## config.mk

```make
export PLATFORM = ihp-sg13g2
export DESIGN_NAME = grid_claim_arbiter
export DESIGN_NICKNAME = d
export VERILOG_FILES = /design/src/rtl/placement_pkg.sv /design/src/rtl/rr_arbiter.sv /design/src/rtl/grid_claim_arbiter.sv
export SDC_FILE = /design/constraint.sdc
export NUM_CORES = 1
export LEC_CHECK = 0
export BUFFER_PORTS_ARGS = -buffer_cell sg13g2_buf_1
export CAP_MARGIN = 10
export CORE_MARGIN = 17
export CORE_UTILIZATION = 43
export DETAILED_ROUTE_END_ITERATION = 7
export PLACE_DENSITY = 0.79
export SYNTH_ARGS = -nofsm -noshare
export SYNTH_HDL_FRONTEND = slang
export SYNTH_SLANG_ARGS = --single-unit
```

## constraint.sdc

```tcl
create_clock -name clk -period 1.3 [get_ports clk]
set_clock_uncertainty 0.15 [all_clocks]
set_input_delay 0.13 -clock clk [delete_from_list [all_inputs] [get_ports clk]]
set_output_delay 0.13 -clock clk [all_outputs]
set_load 0.02 [all_outputs]
```

## src/rtl/placement_pkg.sv

```systemverilog
// rtl/placement_pkg.sv - shared op, cell and FSM encodings for grid placement
package placement_pkg;

  typedef enum logic [1:0] {
    OP_READ  = 2'd0,
    OP_WRITE = 2'd1,
    OP_CLAIM = 2'd2,
    OP_FREE  = 2'd3
  } op_e;

  typedef enum logic [1:0] {
    ST_IDLE  = 2'd0,
    ST_ISSUE = 2'd1,
    ST_CHECK = 2'd2,
    ST_RESP  = 2'd3
  } state_e;

  // Unoccupied cell marker; users slice it down to their cell width.
  localparam int                    MAX_DATA_W = 64;
  localparam logic [MAX_DATA_W-1:0] EMPTY_CELL = '1;

endpackage

```

## src/rtl/rr_arbiter.sv

```systemverilog
// rtl/rr_arbiter.sv - round-robin one-hot pick with a next-start pointer
module rr_arbiter #(
  parameter int N_REQ = 4,
  parameter int IDX_W = 2
) (
  input  logic             clk,
  input  logic             reset,
  input  logic [N_REQ-1:0] req,
  input  logic             take,
  output logic [N_REQ-1:0] gnt
);

  // ptr_q is the index the search starts from, i.e. one after the last winner
  logic [IDX_W-1:0] ptr_q, ptr_d;
  logic [IDX_W-1:0] win_idx;
  logic [N_REQ-1:0] req_hi;
  logic             hi_any;

  // pick the lowest request at or above the pointer, else wrap to the lowest overall
  always_comb begin
    req_hi  = '0;
    gnt     = '0;
    win_idx = '0;
    for (int i = 0; i < N_REQ; i++) begin
      req_hi[i] = req[i] && (IDX_W'(i) >= ptr_q);
    end
    hi_any = |req_hi;
    for (int i = N_REQ - 1; i >= 0; i--) begin
      if (hi_any ? req_hi[i] : req[i]) begin
        gnt     = '0;
        gnt[i]  = 1'b1;
        win_idx = IDX_W'(i);
      end
    end
  end

  // advance the start point past the winner whenever a grant is taken
  always_comb begin
    ptr_d = ptr_q;
    if (take) begin
      ptr_d = (win_idx == IDX_W'(N_REQ - 1)) ? '0 : win_idx + IDX_W'(1);
    end
  end

  // pointer register; reset puts requester 0 first in line
  always_ff @(posedge clk or negedge reset) begin
    if (!reset) ptr_q <= '0;
    else        ptr_q <= ptr_d;
  end

endmodule

```

## src/rtl/grid_claim_arbiter.sv

```systemverilog
// rtl/grid_claim_arbiter.sv - shared grid RAM port arbiter with atomic cell claim (option: GRID_ARB_STATS_EN)
module grid_claim_arbiter
  import placement_pkg::*;
#(
  parameter int N_REQ      = 4,
  parameter int ADDR_W     = 12,
  parameter int DATA_W     = 32,
  parameter int GRID_CELLS = 100
) (
  input  logic                    clk,
  input  logic                    reset,
  input  logic [N_REQ-1:0]        req,
  input  logic [2*N_REQ-1:0]      op,
  input  logic [ADDR_W*N_REQ-1:0] addr,
  input  logic [DATA_W*N_REQ-1:0] wdata,
  output logic [N_REQ-1:0]        gnt,
  output logic [N_REQ-1:0]        done,
  output logic [DATA_W-1:0]       rdata,
  output logic                    ok,
  output logic                    busy,
  output logic                    mem_re,
  output logic                    mem_we,
  output logic [ADDR_W-1:0]       mem_addr,
  output logic [DATA_W-1:0]       mem_din,
  input  logic [DATA_W-1:0]       mem_dout
`ifdef GRID_ARB_STATS_EN
  ,
  output logic [15:0]             stat_claims,
  output logic [15:0]             stat_conflicts
`endif
);

  localparam int                IDX_W = (N_REQ > 1) ? $clog2(N_REQ) : 1;
  localparam logic [DATA_W-1:0] EMPTY = EMPTY_CELL[DATA_W-1:0];
  localparam logic [31:0]       CELLS = GRID_CELLS;

  state_e            state_q, state_d;
  op_e               op_q, op_d;
  logic [ADDR_W-1:0] addr_q, addr_d;
  logic [DATA_W-1:0] wdata_q, wdata_d;
  logic [DATA_W-1:0] rdata_q, rdata_d;
  logic [N_REQ-1:0]  gnt_q, gnt_d;
  logic [N_REQ-1:0]  done_q, done_d;
  logic              ok_q, ok_d;

  logic [N_REQ-1:0]  arb_gnt;
  logic              arb_take;
  logic [1:0]        sel_op;
  logic [ADDR_W-1:0] sel_addr;
  logic [DATA_W-1:0] sel_wdata;
  logic              in_range;
  logic              claim_win;

  rr_arbiter #(
    .N_REQ (N_REQ),
    .IDX_W (IDX_W)
  ) u_rr (
    .clk   (clk),
    .reset (reset),
    .req   (req),
    .take  (arb_take),
    .gnt   (arb_gnt)
  );

  assign arb_take  = (state_q == ST_IDLE) && (|req);
  assign in_range  = 32'(addr_q) < CELLS;
  // The claim wins only on an empty cell, and a placer may never store the empty marker itself.
  assign claim_win = in_range && (mem_dout == EMPTY) && (wdata_q != EMPTY);

  // route the winning requester's op fields to the latch inputs
  always_comb begin
    sel_op    = '0;
    sel_addr  = '0;
    sel_wdata = '0;
    for (int i = 0; i < N_REQ; i++) begin
      if (arb_gnt[i]) begin
        sel_op    = op[2*i +: 2];
        sel_addr  = addr[ADDR_W*i +: ADDR_W];
        sel_wdata = wdata[DATA_W*i +: DATA_W];
      end
    end
  end

  // next-state and registered-output logic for the four-phase op sequence
  always_comb begin
    state_d = state_q;
    op_d    = op_q;
    addr_d  = addr_q;
    wdata_d = wdata_q;
    rdata_d = rdata_q;
    gnt_d   = gnt_q;
    ok_d    = ok_q;
    done_d  = '0;
    case (state_q)
      ST_IDLE: begin
        if (|req) begin
          op_d    = op_e'(sel_op);
          addr_d  = sel_addr;
          wdata_d = sel_wdata;
          gnt_d   = arb_gnt;
          state_d = ST_ISSUE;
        end
      end
      ST_ISSUE: state_d = ST_CHECK;
      ST_CHECK: begin
        state_d = ST_RESP;
        if (!in_range) begin
          ok_d = 1'b0;
        end else begin
          case (op_q)
            OP_READ: begin
              rdata_d = mem_dout;
              ok_d    = 1'b1;
            end
            OP_CLAIM: begin
              rdata_d = mem_dout;
              ok_d    = claim_win;
            end
            default: ok_d = 1'b1;
          endcase
        end
      end
      ST_RESP: begin
        done_d  = gnt_q;
        gnt_d   = '0;
        state_d = ST_IDLE;
      end
      default: state_d = ST_IDLE;
    endcase
  end

  // state and output registers; reset drops any op in flight
  always_ff @(posedge clk or negedge reset) begin
    if (!reset) begin
      state_q <= ST_IDLE;
      op_q    <= OP_READ;
      addr_q  <= '0;
      wdata_q <= '0;
      rdata_q <= '0;
      gnt_q   <= '0;
      done_q  <= '0;
      ok_q    <= 1'b0;
    end else begin
      state_q <= state_d;
      op_q    <= op_d;
      addr_q  <= addr_d;
      wdata_q <= wdata_d;
      rdata_q <= rdata_d;
      gnt_q   <= gnt_d;
      done_q  <= done_d;
      ok_q    <= ok_d;
    end
  end

  // RAM pins decode from the registered state so a reset releases them at once;
  // the claim write sits in CHECK, right behind its own read, with no gap for others.
  always_comb begin
    mem_re   = 1'b0;
    mem_we   = 1'b0;
    mem_addr = '0;
    mem_din  = '0;
    if (state_q == ST_ISSUE && in_range) begin
      mem_addr = addr_q;
      case (op_q)
        OP_READ, OP_CLAIM: mem_re = 1'b1;
        OP_WRITE: begin
          mem_we  = 1'b1;
          mem_din = wdata_q;
        end
        default: begin
          mem_we  = 1'b1;
          mem_din = EMPTY;
        end
      endcase
    end else if (state_q == ST_CHECK && op_q == OP_CLAIM && claim_win) begin
      mem_we   = 1'b1;
      mem_addr = addr_q;
      mem_din  = wdata_q;
    end
  end

  assign gnt   = gnt_q;
  assign done  = done_q;
  assign rdata = rdata_q;
  assign ok    = ok_q;
  assign busy  = (state_q != ST_IDLE);

`ifdef GRID_ARB_STATS_EN
  logic [15:0] stat_claims_q, stat_claims_d;
  logic [15:0] stat_conflicts_q, stat_conflicts_d;

  // tally each claim outcome at its decision cycle, saturating at full scale
  always_comb begin
    stat_claims_d    = stat_claims_q;
    stat_conflicts_d = stat_conflicts_q;
    if (state_q == ST_CHECK && op_q == OP_CLAIM) begin
      if (claim_win) begin
        if (stat_claims_q != 16'hFFFF) stat_claims_d = stat_claims_q + 16'd1;
      end else begin
        if (stat_conflicts_q != 16'hFFFF) stat_conflicts_d = stat_conflicts_q + 16'd1;
      end
    end
  end

  // claim statistics registers
  always_ff @(posedge clk or negedge reset) begin
    if (!reset) begin
      stat_claims_q    <= '0;
      stat_conflicts_q <= '0;
    end else begin
      stat_claims_q    <= stat_claims_d;
      stat_conflicts_q <= stat_conflicts_d;
    end
  end

  assign stat_claims    = stat_claims_q;
  assign stat_conflicts = stat_conflicts_q;
`endif

endmodule

```

==> results of run 1 <==
critical path, stage by stage (launching register included):
cell and delay, ps:
sg13g2_dfrbpq_2 190, sg13g2_nor3_2 120, sg13g2_nand4_1 190, sg13g2_buf_1 110
sg13g2_buf_1 70, sg13g2_buf_1 80, sg13g2_buf_1 80, sg13g2_buf_1 70
sg13g2_buf_1 70, sg13g2_buf_1 70, sg13g2_buf_1 80, sg13g2_buf_1 70
sg13g2_buf_1 70, sg13g2_buf_1 70, sg13g2_buf_1 70, sg13g2_buf_1 70
sg13g2_buf_1 70, sg13g2_buf_2 90, sg13g2_nor2_2 50, sg13g2_o21ai_1 80
sg13g2_nand3_1 70
per-layer routing:
layer / part of all wire [%] / up-vias / track usage, %
Metal2: 40 / 4446 / 49.9
Metal4: 24 / 80 / 8.97
Metal5: 0.60 / - / 0
Metal1: - / 3555 / -
Metal3: 35 / 1407 / 24.4
through the flow:
stage               instance area [um^2]  TNS (ps)  cells
finish                             19500    -45380   1276
detailed placement                 13000    -24080    984
global route                       19500    -52470   1276
floorplan                           9480      -743    538
CTS                                18200    -23190   1238
global placement                   13000    -22330    984
Yosys cell counts (all sizes together):
library cell	count
xor2	1
tielo	1
mux2	32
nor2b	3
dfrbpq	91
and3	1
buf	57
a221oi	47
a21oi	44
and2	6
nor2	41
a22oi	92
nand3	6
nand4	18
or2	3
o21ai	14
a21o	1
nand2b	1
nor3	7
nand2	6
inv	57
nor4	5
power by group through the flow:
| stage | clock [mW] | sequential [mW] | combinational, mW |
|---|---|---|---|
| 2_1_floorplan | 0 | 6.08 | 2.13 |
| 3_3_place_gp | 0 | 5.86 | 4.30 |
| 3_5_place_dp | 0 | 5.90 | 4.35 |
| 4_1_cts | 2.75 | 5.90 | 5.00 |
| 5_1_grt | 2.96 | 6.18 | 7.12 |
| 6_report | 2.88 | 6.14 | 6.94 |
timing repair:
item / CTS / global route
hold buffers: 207 / 6
setup buffers: 27 / 44
gates resized for setup: 132 / 120
setup endpoints to repair: 114 / 125
pin swaps: 19 / 126
hold endpoints to repair: 79 / 6
final cells by class:
type / count / area, um^2 / area share, %
inverters: 57 / 332 / 1.70
flip-flops and latches: 91 / 4480 / 22.9
multi-input cells: 328 / 4070 / 20.8
clock inverters: 5 / 27.2 / 0.139
tie cells: 5 / 36.3 / 0.186
repair buffers: 773 / 9830 / 50.4
clock buffers: 17 / 749 / 3.84
path summary, 6_finish.rpt:
check	from	endpoint	slack (ps)
min	wdata[107]	wdata_q[11]$_DFFE_PN0P_	-4
min in group asynchronous	reset	addr_q[2]$_DFFE_PN0P_	380
min reg2reg	gnt[0]$_DFFE_PN0P_	done[0]$_DFF_PN0_	150
max reg2reg	addr_q[9]$_DFFE_PN0P_	ok$_DFFE_PN0P_	-820
max in group asynchronous	reset	wdata_q[0]$_DFFE_PN0P_	180
max	addr_q[9]$_DFFE_PN0P_	ok$_DFFE_PN0P_	-820
registers in the layout (all words and copies together), names as in the netlist:
signal	flops
addr_q	12
gnt	4
u_rr.ptr_q	2
ok	1
state_q	2
rdata	32
wdata_q	32
op_q	2
done	4
kinds of logic after synthesis:
family,after synthesis,synth area share (%)
AO/OA/AOI/OAI,198,25.8
buffers and inverters,114,11.3
AND/OR/NAND/NOR,97,9.32
flip-flops,91,47.2
multiplexers,32,6.15
XOR/XNOR,1,0.154
other,1,0.0769
==> impl_metrics.csv, run 1 <==
group,metric,value,unit
die,core-area,0.0212,mm^2
power,power.ir.vdd_worst,21100,uV
timing,max-slew-margin-rel,88.3,%
synthesis,ys_warn_count,1,
status,failed_checks,"negative hold slack, max-fanout violations, negative setup slack",
status,run_status,"finished, violations left",
global_route,grt_max_degree,17,
power,power.switching_fraction,34.4,%
power,total_leakage_power,417,nW
power,combinationalPowerShare,43.5,%
global_route,grt_pass1_vias,8290,
synthesis,syn-cell-area,0.00944,mm^2
timing,rsz0062_at_grt,"yes",
routing,drtIter0Drc,1588,
clock_network,clk_latency,310,ps
die,io_pins,310,
power,power.density_cell_area,818,mW/mm^2
placed_design,dpl_worst_slack,-381,ps
synthesis,synth_area_leader,"sg13g2_dfrbpq_1",
timing,fin_hold_ws,-3.77,ps
job,max_cap_violations,0,
placed_design,io_buffer_count,304,
routing,drt-vias-per-instance,7.44,
die,floorplan.die.width,182,um
routing,detailedRoute.firstPassIterationCount,5,
clock_network,clock_tree.buffer_depth,2,
routing,route.metal4.wl,14200,um
placed_design,post-dp-hpwl,24400,um
die,tapCellCount,0,
timing,maxClockFrequency,472,MHz
synthesis,synth_largest_type_area_fraction,47.2,%
synthesis,post_synth_inst_count,534,
worst_setup_path,worstSetupStartpointType,"flip-flop",
synthesis,synth.distinct_cells,30,
power,p_sw,5.49,mW
timing,period_minus_slack,2120,ps
timing,worst_slack,-820,ps
routing,routedWlPerCell,45.9,um
routing,route.vias.total,9488,
die,core.rowCount,38,
clock_network,clk_pin_slew,30,ps
synthesis,synth_seq_area_share,47.2,%
worst_setup_path,timing_worst_setup_path_type,"flip-flop to flip-flop",
power,share_seq_of_total_power,38.5,%
finish,antenna-diode-count,0,
clock_network,tritoncts,"built",
worst_setup_path,cp_data_required_time,1330,ps
timing,timing.final.hold_violations,1,
die,floorplan.die.height,182,um
clock_network,cts_max_level,4,
clock_network,cts_sinks,91,
global_route,grt_usage,19.8,%
timing,drv_fanout,1,
finish,final_cell_mix,"sg13g2_buf_1 (412), sg13g2_dlygate4sd3_1 (213), sg13g2_a22oi_1 (92)",
synthesis,synth_area_per_cell,17.7,um^2
routing,detailroute.wirelength.metal3,20400,um
routing,wirelength_metal2,23600,um
finish,final_layout_size_suffix_gt1_share,20.4,%
clock_network,cts_made_buffers,17,
worst_hold_path,hold_class,"primary input to flip-flop",
worst_setup_path,worstRegToRegCells,20,
timing,timing.final.crit_share,163,%
finish,final_common_cell,"sg13g2_buf_1",
power,fin_total_pwr,16.0,mW
power,clock_power_share,18.0,%
timing,finalSetupViolCount,126,
worst_setup_path,end_kind,"flip-flop",
die,die_area,0.0332,mm^2
timing,final_max_slew_viol_count,0,
synthesis,synth_area_leaders,"sg13g2_dfrbpq_1 (47%), sg13g2_a22oi_1 (11%), sg13g2_a221oi_1 (7.2%)",
routing,drt_wl_total,58500,um
finish,areaGrowthSynthToFinish,107,%
placed_design,gp_congestion,0.633,
die,start_util,44.5,%
routing,drcViolationCount,0,
clock_network,cts.root.buffer_cell,"sg13g2_buf_8",
worst_setup_path,critPathMaxFanout,2,
global_route,grt_remaining_overflow,0,
finish,number_of_nets_in_the_layout,1495,
finish,fillers,366,
worst_hold_path,hold-path-cell-count,3,
synthesis,yosys_register_bits,91,
worst_setup_path,critical_path_arrival,2150,ps
timing,timing_worst_slew_pin_value,294,ps
routing,ant_nets,0,
power,internal-power,10.5,mW
finish,layout.core_utilization,91.9,%
global_route,antenna_found_initial,0,
global_route,wire_length_of_the_first_global_routing_pass,70800,um
(Power assumes the default switching activity.)
==> run 2, diff against run 1 <==
--- a/config.mk
+++ b/config.mk
@@ -9,6 +9,7 @@
 export CAP_MARGIN = 10
 export CORE_MARGIN = 17
 export CORE_UTILIZATION = 43
+export CTS_BUF_LIST = sg13g2_buf_8
 export DETAILED_ROUTE_END_ITERATION = 7
 export PLACE_DENSITY = 0.79
 export SYNTH_ARGS = -nofsm -noshare
==> run 2 against run 1 <==
  * The flow finishes with violations (max-fanout violations, negative setup slack)
  * Die area unchanged
  * Count of clock-buffer cells in the layout unchanged
  * Hold slack improved by 14 ps
  * Sequential power decreased by 2%
  * Total power decreased by 8.1%
  * Critical path type is now flip-flop to output pin
  * Critical endpoint is now mem_din[24]
  * Largest cell class unchanged
==> impl_metrics.csv, run 2 (synthesized netlist as in run 1, its figures left out) <==
group,metric,value,unit
worst_hold_path,hold_class,"primary input to flip-flop",
routing,wirelength_metal2,21300,um
finish,final_common_cell,"sg13g2_buf_1",
power,power.ir.vdd_worst,12300,uV
power,total_leakage_power,459,nW
worst_setup_path,cp_data_required_time,1020,ps
routing,drt_wl_total,49500,um
worst_setup_path,critical_path.reg2reg.endpoint,"wdata_q[28]$_DFFE_PN0P_",
die,die_area,0.0332,mm^2
timing,timing_worst_slew_pin_value,294,ps
worst_setup_path,worstSetupStartpointType,"flip-flop",
clock_network,clk_pin_slew,30,ps
worst_setup_path,critical_path_arrival,1600,ps
clock_network,cts.root.buffer_cell,"sg13g2_buf_8",
routing,route.metal4.wl,9590,um
timing,final_max_slew_viol_count,0,
placed_design,gp_congestion,0.633,
routing,detailedRoute.firstPassIterationCount,5,
routing,ant_nets,0,
timing,rsz0062_at_grt,"yes",
die,start_util,44.5,%
die,io_pins,310,
die,core.rowCount,38,
clock_network,cts_max_level,4,
clock_network,clock_tree.buffer_depth,2,
clock_network,cts_sinks,91,
global_route,antenna_found_initial,0,
global_route,grt_remaining_overflow,0,
worst_setup_path,critical_path.endpoint,"mem_din[24]",
global_route,grt_pass1_vias,7714,
timing,maxClockFrequency,532,MHz
power,power.density_cell_area,812,mW/mm^2
routing,routedWlPerCell,41.7,um
timing,max-slew-margin-rel,88.3,%
routing,drcViolationCount,0,
placed_design,io_buffer_count,304,
status,failed_checks,"max-fanout violations, negative setup slack",
timing,worst_slack,-581,ps
routing,route.vias.total,8349,
timing,drv_fanout,1,
timing,finalSetupViolCount,120,
worst_setup_path,critPathMaxFanout,8,
worst_setup_path,worst_setup_path_startpoint,"addr_q[11]$_DFFE_PN0P_",
finish,areaGrowthSynthToFinish,91.3,%
global_route,wire_length_of_the_first_global_routing_pass,62200,um
die,tapCellCount,0,
routing,drt-vias-per-instance,7.03,
finish,final_layout_size_suffix_gt1_share,22.1,%
clock_network,tritoncts,"built",
job,max_cap_violations,0,
finish,final_cell_mix,"sg13g2_buf_1 (394), sg13g2_dlygate4sd3_1 (142), sg13g2_buf_8 (96)",
worst_setup_path,worstRegToRegCells,9,
timing,period_minus_slack,1880,ps
timing,timing.final.hold_violations,0,
global_route,grt_max_degree,17,
worst_hold_path,hold_path.startpoint,"wdata[100]",
finish,finalInstanceArea,0.0181,mm^2
worst_setup_path,startpoint_of_the_worst_register_to_register_path,"u_rr.ptr_q[1]$_DFFE_PN0P_",
global_route,grt_usage,17.1,%
status,run_status,"finished, violations left",
routing,detailroute.wirelength.metal3,18300,um
clock_network,clk_latency,240,ps
die,floorplan.die.width,182,um
timing,timing.final.crit_share,145,%
worst_setup_path,timing_worst_setup_path_type,"flip-flop to output pin",
finish,antenna-diode-count,0,
die,floorplan.die.height,182,um
placed_design,place_area,0.0130,mm^2
finish,number_of_nets_in_the_layout,1406,
placed_design,post-dp-hpwl,24400,um
worst_setup_path,r2r_setup_slack,-290,ps
die,core-area,0.0212,mm^2
worst_setup_path,end_kind,"output pin",
finish,multi_input_area,0.00409,mm^2
finish,fillers,559,
timing,finalSetupTns,-33300,ps
clock_network,cts_made_buffers,17,
routing,drtIter0Drc,1094,
finish,storage_cell_area,0.00447,mm^2
run 2: cell types whose count changed in the layout (fill, tap and decap cells not counted), sizes merged:
| cell | previous run | this run |
|---|---|---|
| buf | 577 | 559 |
| dlygate4sd3 | 213 | 142 |
run 2: how the worst min path moves through the flow:
stage | slack (ps) | cells past startpoint | end
final | 10 | 3 | wdata_q[4]$_DFFE_PN0P_
after global routing | -6 | 3 | op_q[1]$_DFFE_PN0P_
after CTS | 0.4 | 3 | wdata_q[15]$_DFFE_PN0P_
after detailed placement | 120 | 1 | done[0]$_DFF_PN0_
after global placement | 130 | 1 | done[0]$_DFF_PN0_
after floorplan | 80 | 0 | addr_q[0]$_DFFE_PN0P_
run 2: timing repair:
action | in CTS | in global routing
gates resized for setup | 130 | 124
hold buffers | 142 | 0
setup buffers | 27 | 41
hold endpoints to repair | 46 | 0
cloned | 0 | 0
setup endpoints to repair | 113 | 123
pin swaps | 27 | 107
run 2: critical path, stage by stage, from the launching register on:
cell	delay [ps]
sg13g2_dfrbpq_2	200
sg13g2_nor3_2	120
sg13g2_buf_1	100
sg13g2_nand4_1	130
sg13g2_buf_1	120
sg13g2_nor4_2	170
sg13g2_buf_8	160
sg13g2_buf_16	90
sg13g2_nor2_1	70
sg13g2_a21oi_2	110
sg13g2_buf_8	100
run 2: power breakdown:
part / internal (mW) / switching [mW] / total, mW
Combinational: 3.32 / 3.59 / 6.91
Clock: 0.966 / 0.787 / 1.75
Sequential: 5.48 / 0.525 / 6.01
Total: 9.77 / 4.90 / 14.7
run 2: final cells by class:
cell class              instances  area share, %
clock inverters                 5          0.151
flip-flops and latches         91           24.8
clock buffers                  17           2.22
tie cells                       5          0.201
multi-input cells             328           22.7
inverters                      57           1.81
repair buffers                684           48.2
run 2: through the flow:
stage          setup slack (ps)  utilization [%]  instances  power [mW]  hold WS (ps)
3_5_place_dp               -381             61.3        984        10.3           125
2_1_floorplan             -25.8                -        538        8.20          77.0
5_1_grt                    -664             85.1       1187        15.1         -6.03
6_report                   -581             85.1       1187        14.7          10.5
3_3_place_gp               -388             61.3        984        10.2           125
4_1_cts                    -444             78.7       1169        12.5         0.382
run 2: per-layer routing:
metal | vias to the layer above | share of wire [%] | global-route usage, %
Metal4 | 65 | 19 | 6.83
Metal5 | - | 0.71 | 0.158
Metal2 | 3976 | 43 | 41.8
Metal3 | 932 | 37 | 22.5
Metal1 | 3376 | - | -
==> run 3, diff against run 2 <==
--- a/config.mk
+++ b/config.mk
@@ -11,7 +11,9 @@
 export CORE_UTILIZATION = 43
 export CTS_BUF_LIST = sg13g2_buf_8
 export DETAILED_ROUTE_END_ITERATION = 7
+export HOLD_SLACK_MARGIN = 0.03
 export PLACE_DENSITY = 0.79
+export REMOVE_ABC_BUFFERS = 1
 export SYNTH_ARGS = -nofsm -noshare
 export SYNTH_HDL_FRONTEND = slang
 export SYNTH_SLANG_ARGS = --single-unit
==> constraint.sdc (replaced) <==
create_clock -name clk -period 1.6 [get_ports clk]
set_clock_uncertainty 0.15 [all_clocks]
set_input_delay 0.16 -clock clk [delete_from_list [all_inputs] [get_ports clk]]
set_output_delay 0.16 -clock clk [all_outputs]
set_load 0.02 [all_outputs]
==> run 3 against run 2 <==
  * The run still ends with max-fanout violations, negative setup slack unresolved
  * Count of clock-buffer cells in the layout unchanged
  * Cell count shrank 6.1%
  * Critical path depth unchanged
  * Via count down 11%
==> impl_metrics.csv, run 3 (synthesized netlist as in run 1, its figures left out) <==
group,metric,value,unit
status,run_status,"finished, violations left",
status,failed_checks,"max-fanout violations, negative setup slack",
power,fin_total_pwr,9.83,mW
die,io_pins,310,
clock_network,cts_max_level,4,
finish,final_layout_size_suffix_gt1_share,15.3,%
routing,route.vias.total,7405,
clock_network,clk_pin_slew,30,ps
power,share_seq_of_total_power,49.9,%
timing,timing.final.crit_share,122,%
finish,fillers,775,
global_route,grt_usage,15.6,%
clock_network,cts_sinks,91,
worst_setup_path,worstSetupStartpointType,"flip-flop",
global_route,grt_max_degree,17,
routing,routedWlPerCell,36.6,um
routing,drt-vias-per-instance,6.64,
timing,period_minus_slack,1950,ps
timing,timing_worst_slew_pin_value,243,ps
worst_hold_path,hold_path.startpoint,"addr[34]",
finish,areaGrowthSynthToFinish,73.3,%
die,floorplan.die.height,182,um
timing,final_max_slew_viol_count,0,
global_route,grt_pass1_vias,7096,
die,tapCellCount,0,
timing,rsz0062_at_grt,"yes",
global_route,grt_remaining_overflow,0,
placed_design,post-dp-hpwl,23500,um
routing,drtIter0Drc,749,
routing,drcViolationCount,0,
global_route,wire_length_of_the_first_global_routing_pass,57100,um
worst_setup_path,critPathMaxFanout,8,
finish,finalInstanceArea,0.0164,mm^2
power,clock_power_share,14.3,%
worst_setup_path,timing_worst_setup_path_type,"flip-flop to output pin",
power,combinationalPowerShare,35.7,%
finish,antenna-diode-count,0,
power,power.ir.vdd_worst,5750,uV
clock_network,tritoncts,"built",
clock_network,clk_latency,220,ps
timing,finalSetupViolCount,70,
worst_setup_path,worst_setup_path_startpoint,"addr_q[11]$_DFFE_PN0P_",
power,power.density_cell_area,601,mW/mm^2
worst_setup_path,r2r_setup_slack,-260,ps
placed_design,gp_congestion,0.623,
die,core-area,0.0212,mm^2
power,internal-power,6.71,mW
timing,timing.final.hold_violations,0,
power,total_leakage_power,497,nW
power,power.switching_fraction,31.8,%
worst_setup_path,crit_path_max_incr_delay,190,ps
placed_design,place_area,0.0122,mm^2
finish,multi_input_area,0.00395,mm^2
finish,number_of_nets_in_the_layout,1334,
worst_setup_path,cp_data_required_time,1290,ps
timing,worst_slack,-353,ps
placed_design,io_buffer_count,304,
die,floorplan.die.width,182,um
die,core.rowCount,38,
timing,drv_fanout,1,
die,die_area,0.0332,mm^2
finish,final_common_cell,"sg13g2_buf_1",
timing,finalSetupTns,-14990,ps
job,max_cap_violations,0,
clock_network,clock_tree.buffer_depth,2,
finish,storage_cell_area,0.00446,mm^2
worst_setup_path,end_kind,"output pin",
clock_network,cts_made_buffers,17,
routing,drt_wl_total,40800,um
power,p_sw,3.12,mW
timing,maxClockFrequency,512,MHz
global_route,antenna_found_initial,0,
clock_network,cts.root.buffer_cell,"sg13g2_buf_8",
die,start_util,44.5,%
timing,max-slew-margin-rel,90.3,%
worst_setup_path,startpoint_of_the_worst_register_to_register_path,"addr_q[11]$_DFFE_PN0P_",
finish,final_cell_mix,"sg13g2_buf_1 (349), sg13g2_dlygate4sd3_1 (164), sg13g2_a22oi_1 (92)",
routing,detailedRoute.firstPassIterationCount,5,
worst_setup_path,critical_path.cell_chain,"nor3_2, nand4_1, buf_1, nor3_2, nand4_1, buf_2, buf_8, buf_16, a21oi_2, buf_8",
worst_hold_path,hold_class,"primary input to flip-flop",
routing,ant_nets,0,
worst_setup_path,critical_path_arrival,1640,ps
worst_setup_path,critPathSlowestCell,"sg13g2_dfrbpq_2",
-- run 3: changes by cell type in the layout (fill, tap and decap cells not counted), sizes merged --
cell	before	now
buf	559	465
dlygate4sd3	142	164
-- run 3: power groups by stage --
stage          clock [mW]  combinational [mW]  sequential [mW]
2_1_floorplan           0                1.57             4.96
3_3_place_gp            0                2.89             4.84
3_5_place_dp            0                2.93             4.88
5_1_grt              1.50                3.76             4.98
4_1_cts              1.39                3.22             4.85
6_report             1.41                3.51             4.91
-- run 3: metal layers --
layer | vias up | part of all wire [%] | wire (um) | track usage [%]
Metal4 | 12 | 15 | 6000 | 4.66
Metal1 | 3229 | - | - | -
Metal3 | 669 | 38 | 15700 | 20.8
Metal2 | 3495 | 47 | 19100 | 39.7
Metal5 | - | 0.16 | 67 | 0
-- run 3: worst paths after layout --
| kind | end | cells after the start |
|---|---|---|
| setup / recovery | mem_din[6] | 10 |
| hold / removal | addr_q[10]$_DFFE_PN0P_ | 3 |
| setup reg to reg | ok$_DFFE_PN0P_ | 17 |
| hold reg to reg | done[3]$_DFF_PN0_ | 1 |
| max in group asynchronous | wdata_q[19]$_DFFE_PN0P_ | 3 |
| min in group asynchronous | rdata[2]$_DFFE_PN0P_ | 1 |
-- run 3: metrics by stage --
stage | util (%) | hold WS [ps] | worst slack [ps] | instances
3_3_place_gp | 57.2 | 126 | -85.8 | 904
3_5_place_dp | 57.2 | 129 | -105 | 904
6_report | 77.1 | 34.6 | -353 | 1115
4_1_cts | 74.4 | 30.4 | -244 | 1108
5_1_grt | 77.1 | 37.1 | -449 | 1115
2_1_floorplan | - | 107 | -2860 | 481
-- run 3: layout make-up --
class,instances,area share [%]
Inverter,57,1.91
Clock inverter,5,0.166
Sequential cell,91,27.3
Multi-Input combinational cell,328,24.1
Tie cell,5,0.222
Timing Repair Buffer,612,43.9
Clock buffer,17,2.45
-- run 3: timing repair --
action | CTS | global route
hold endpoints to repair | 60 | 1
pin swaps | 5 | 19
gates resized for setup | 77 | 53
hold buffers | 163 | 1
endpoints found under the setup margin | 65 | 78
setup buffers | 19 | 13
-- run 3: critical path, delay by kind of cell (launching register included) --
| kind | cells | cell delay, ps |
|---|---|---|
| simple gates | 4 | 590 |
| buf+inv | 5 | 530 |
| flops | 1 | 190 |
| compound gates | 1 | 110 |
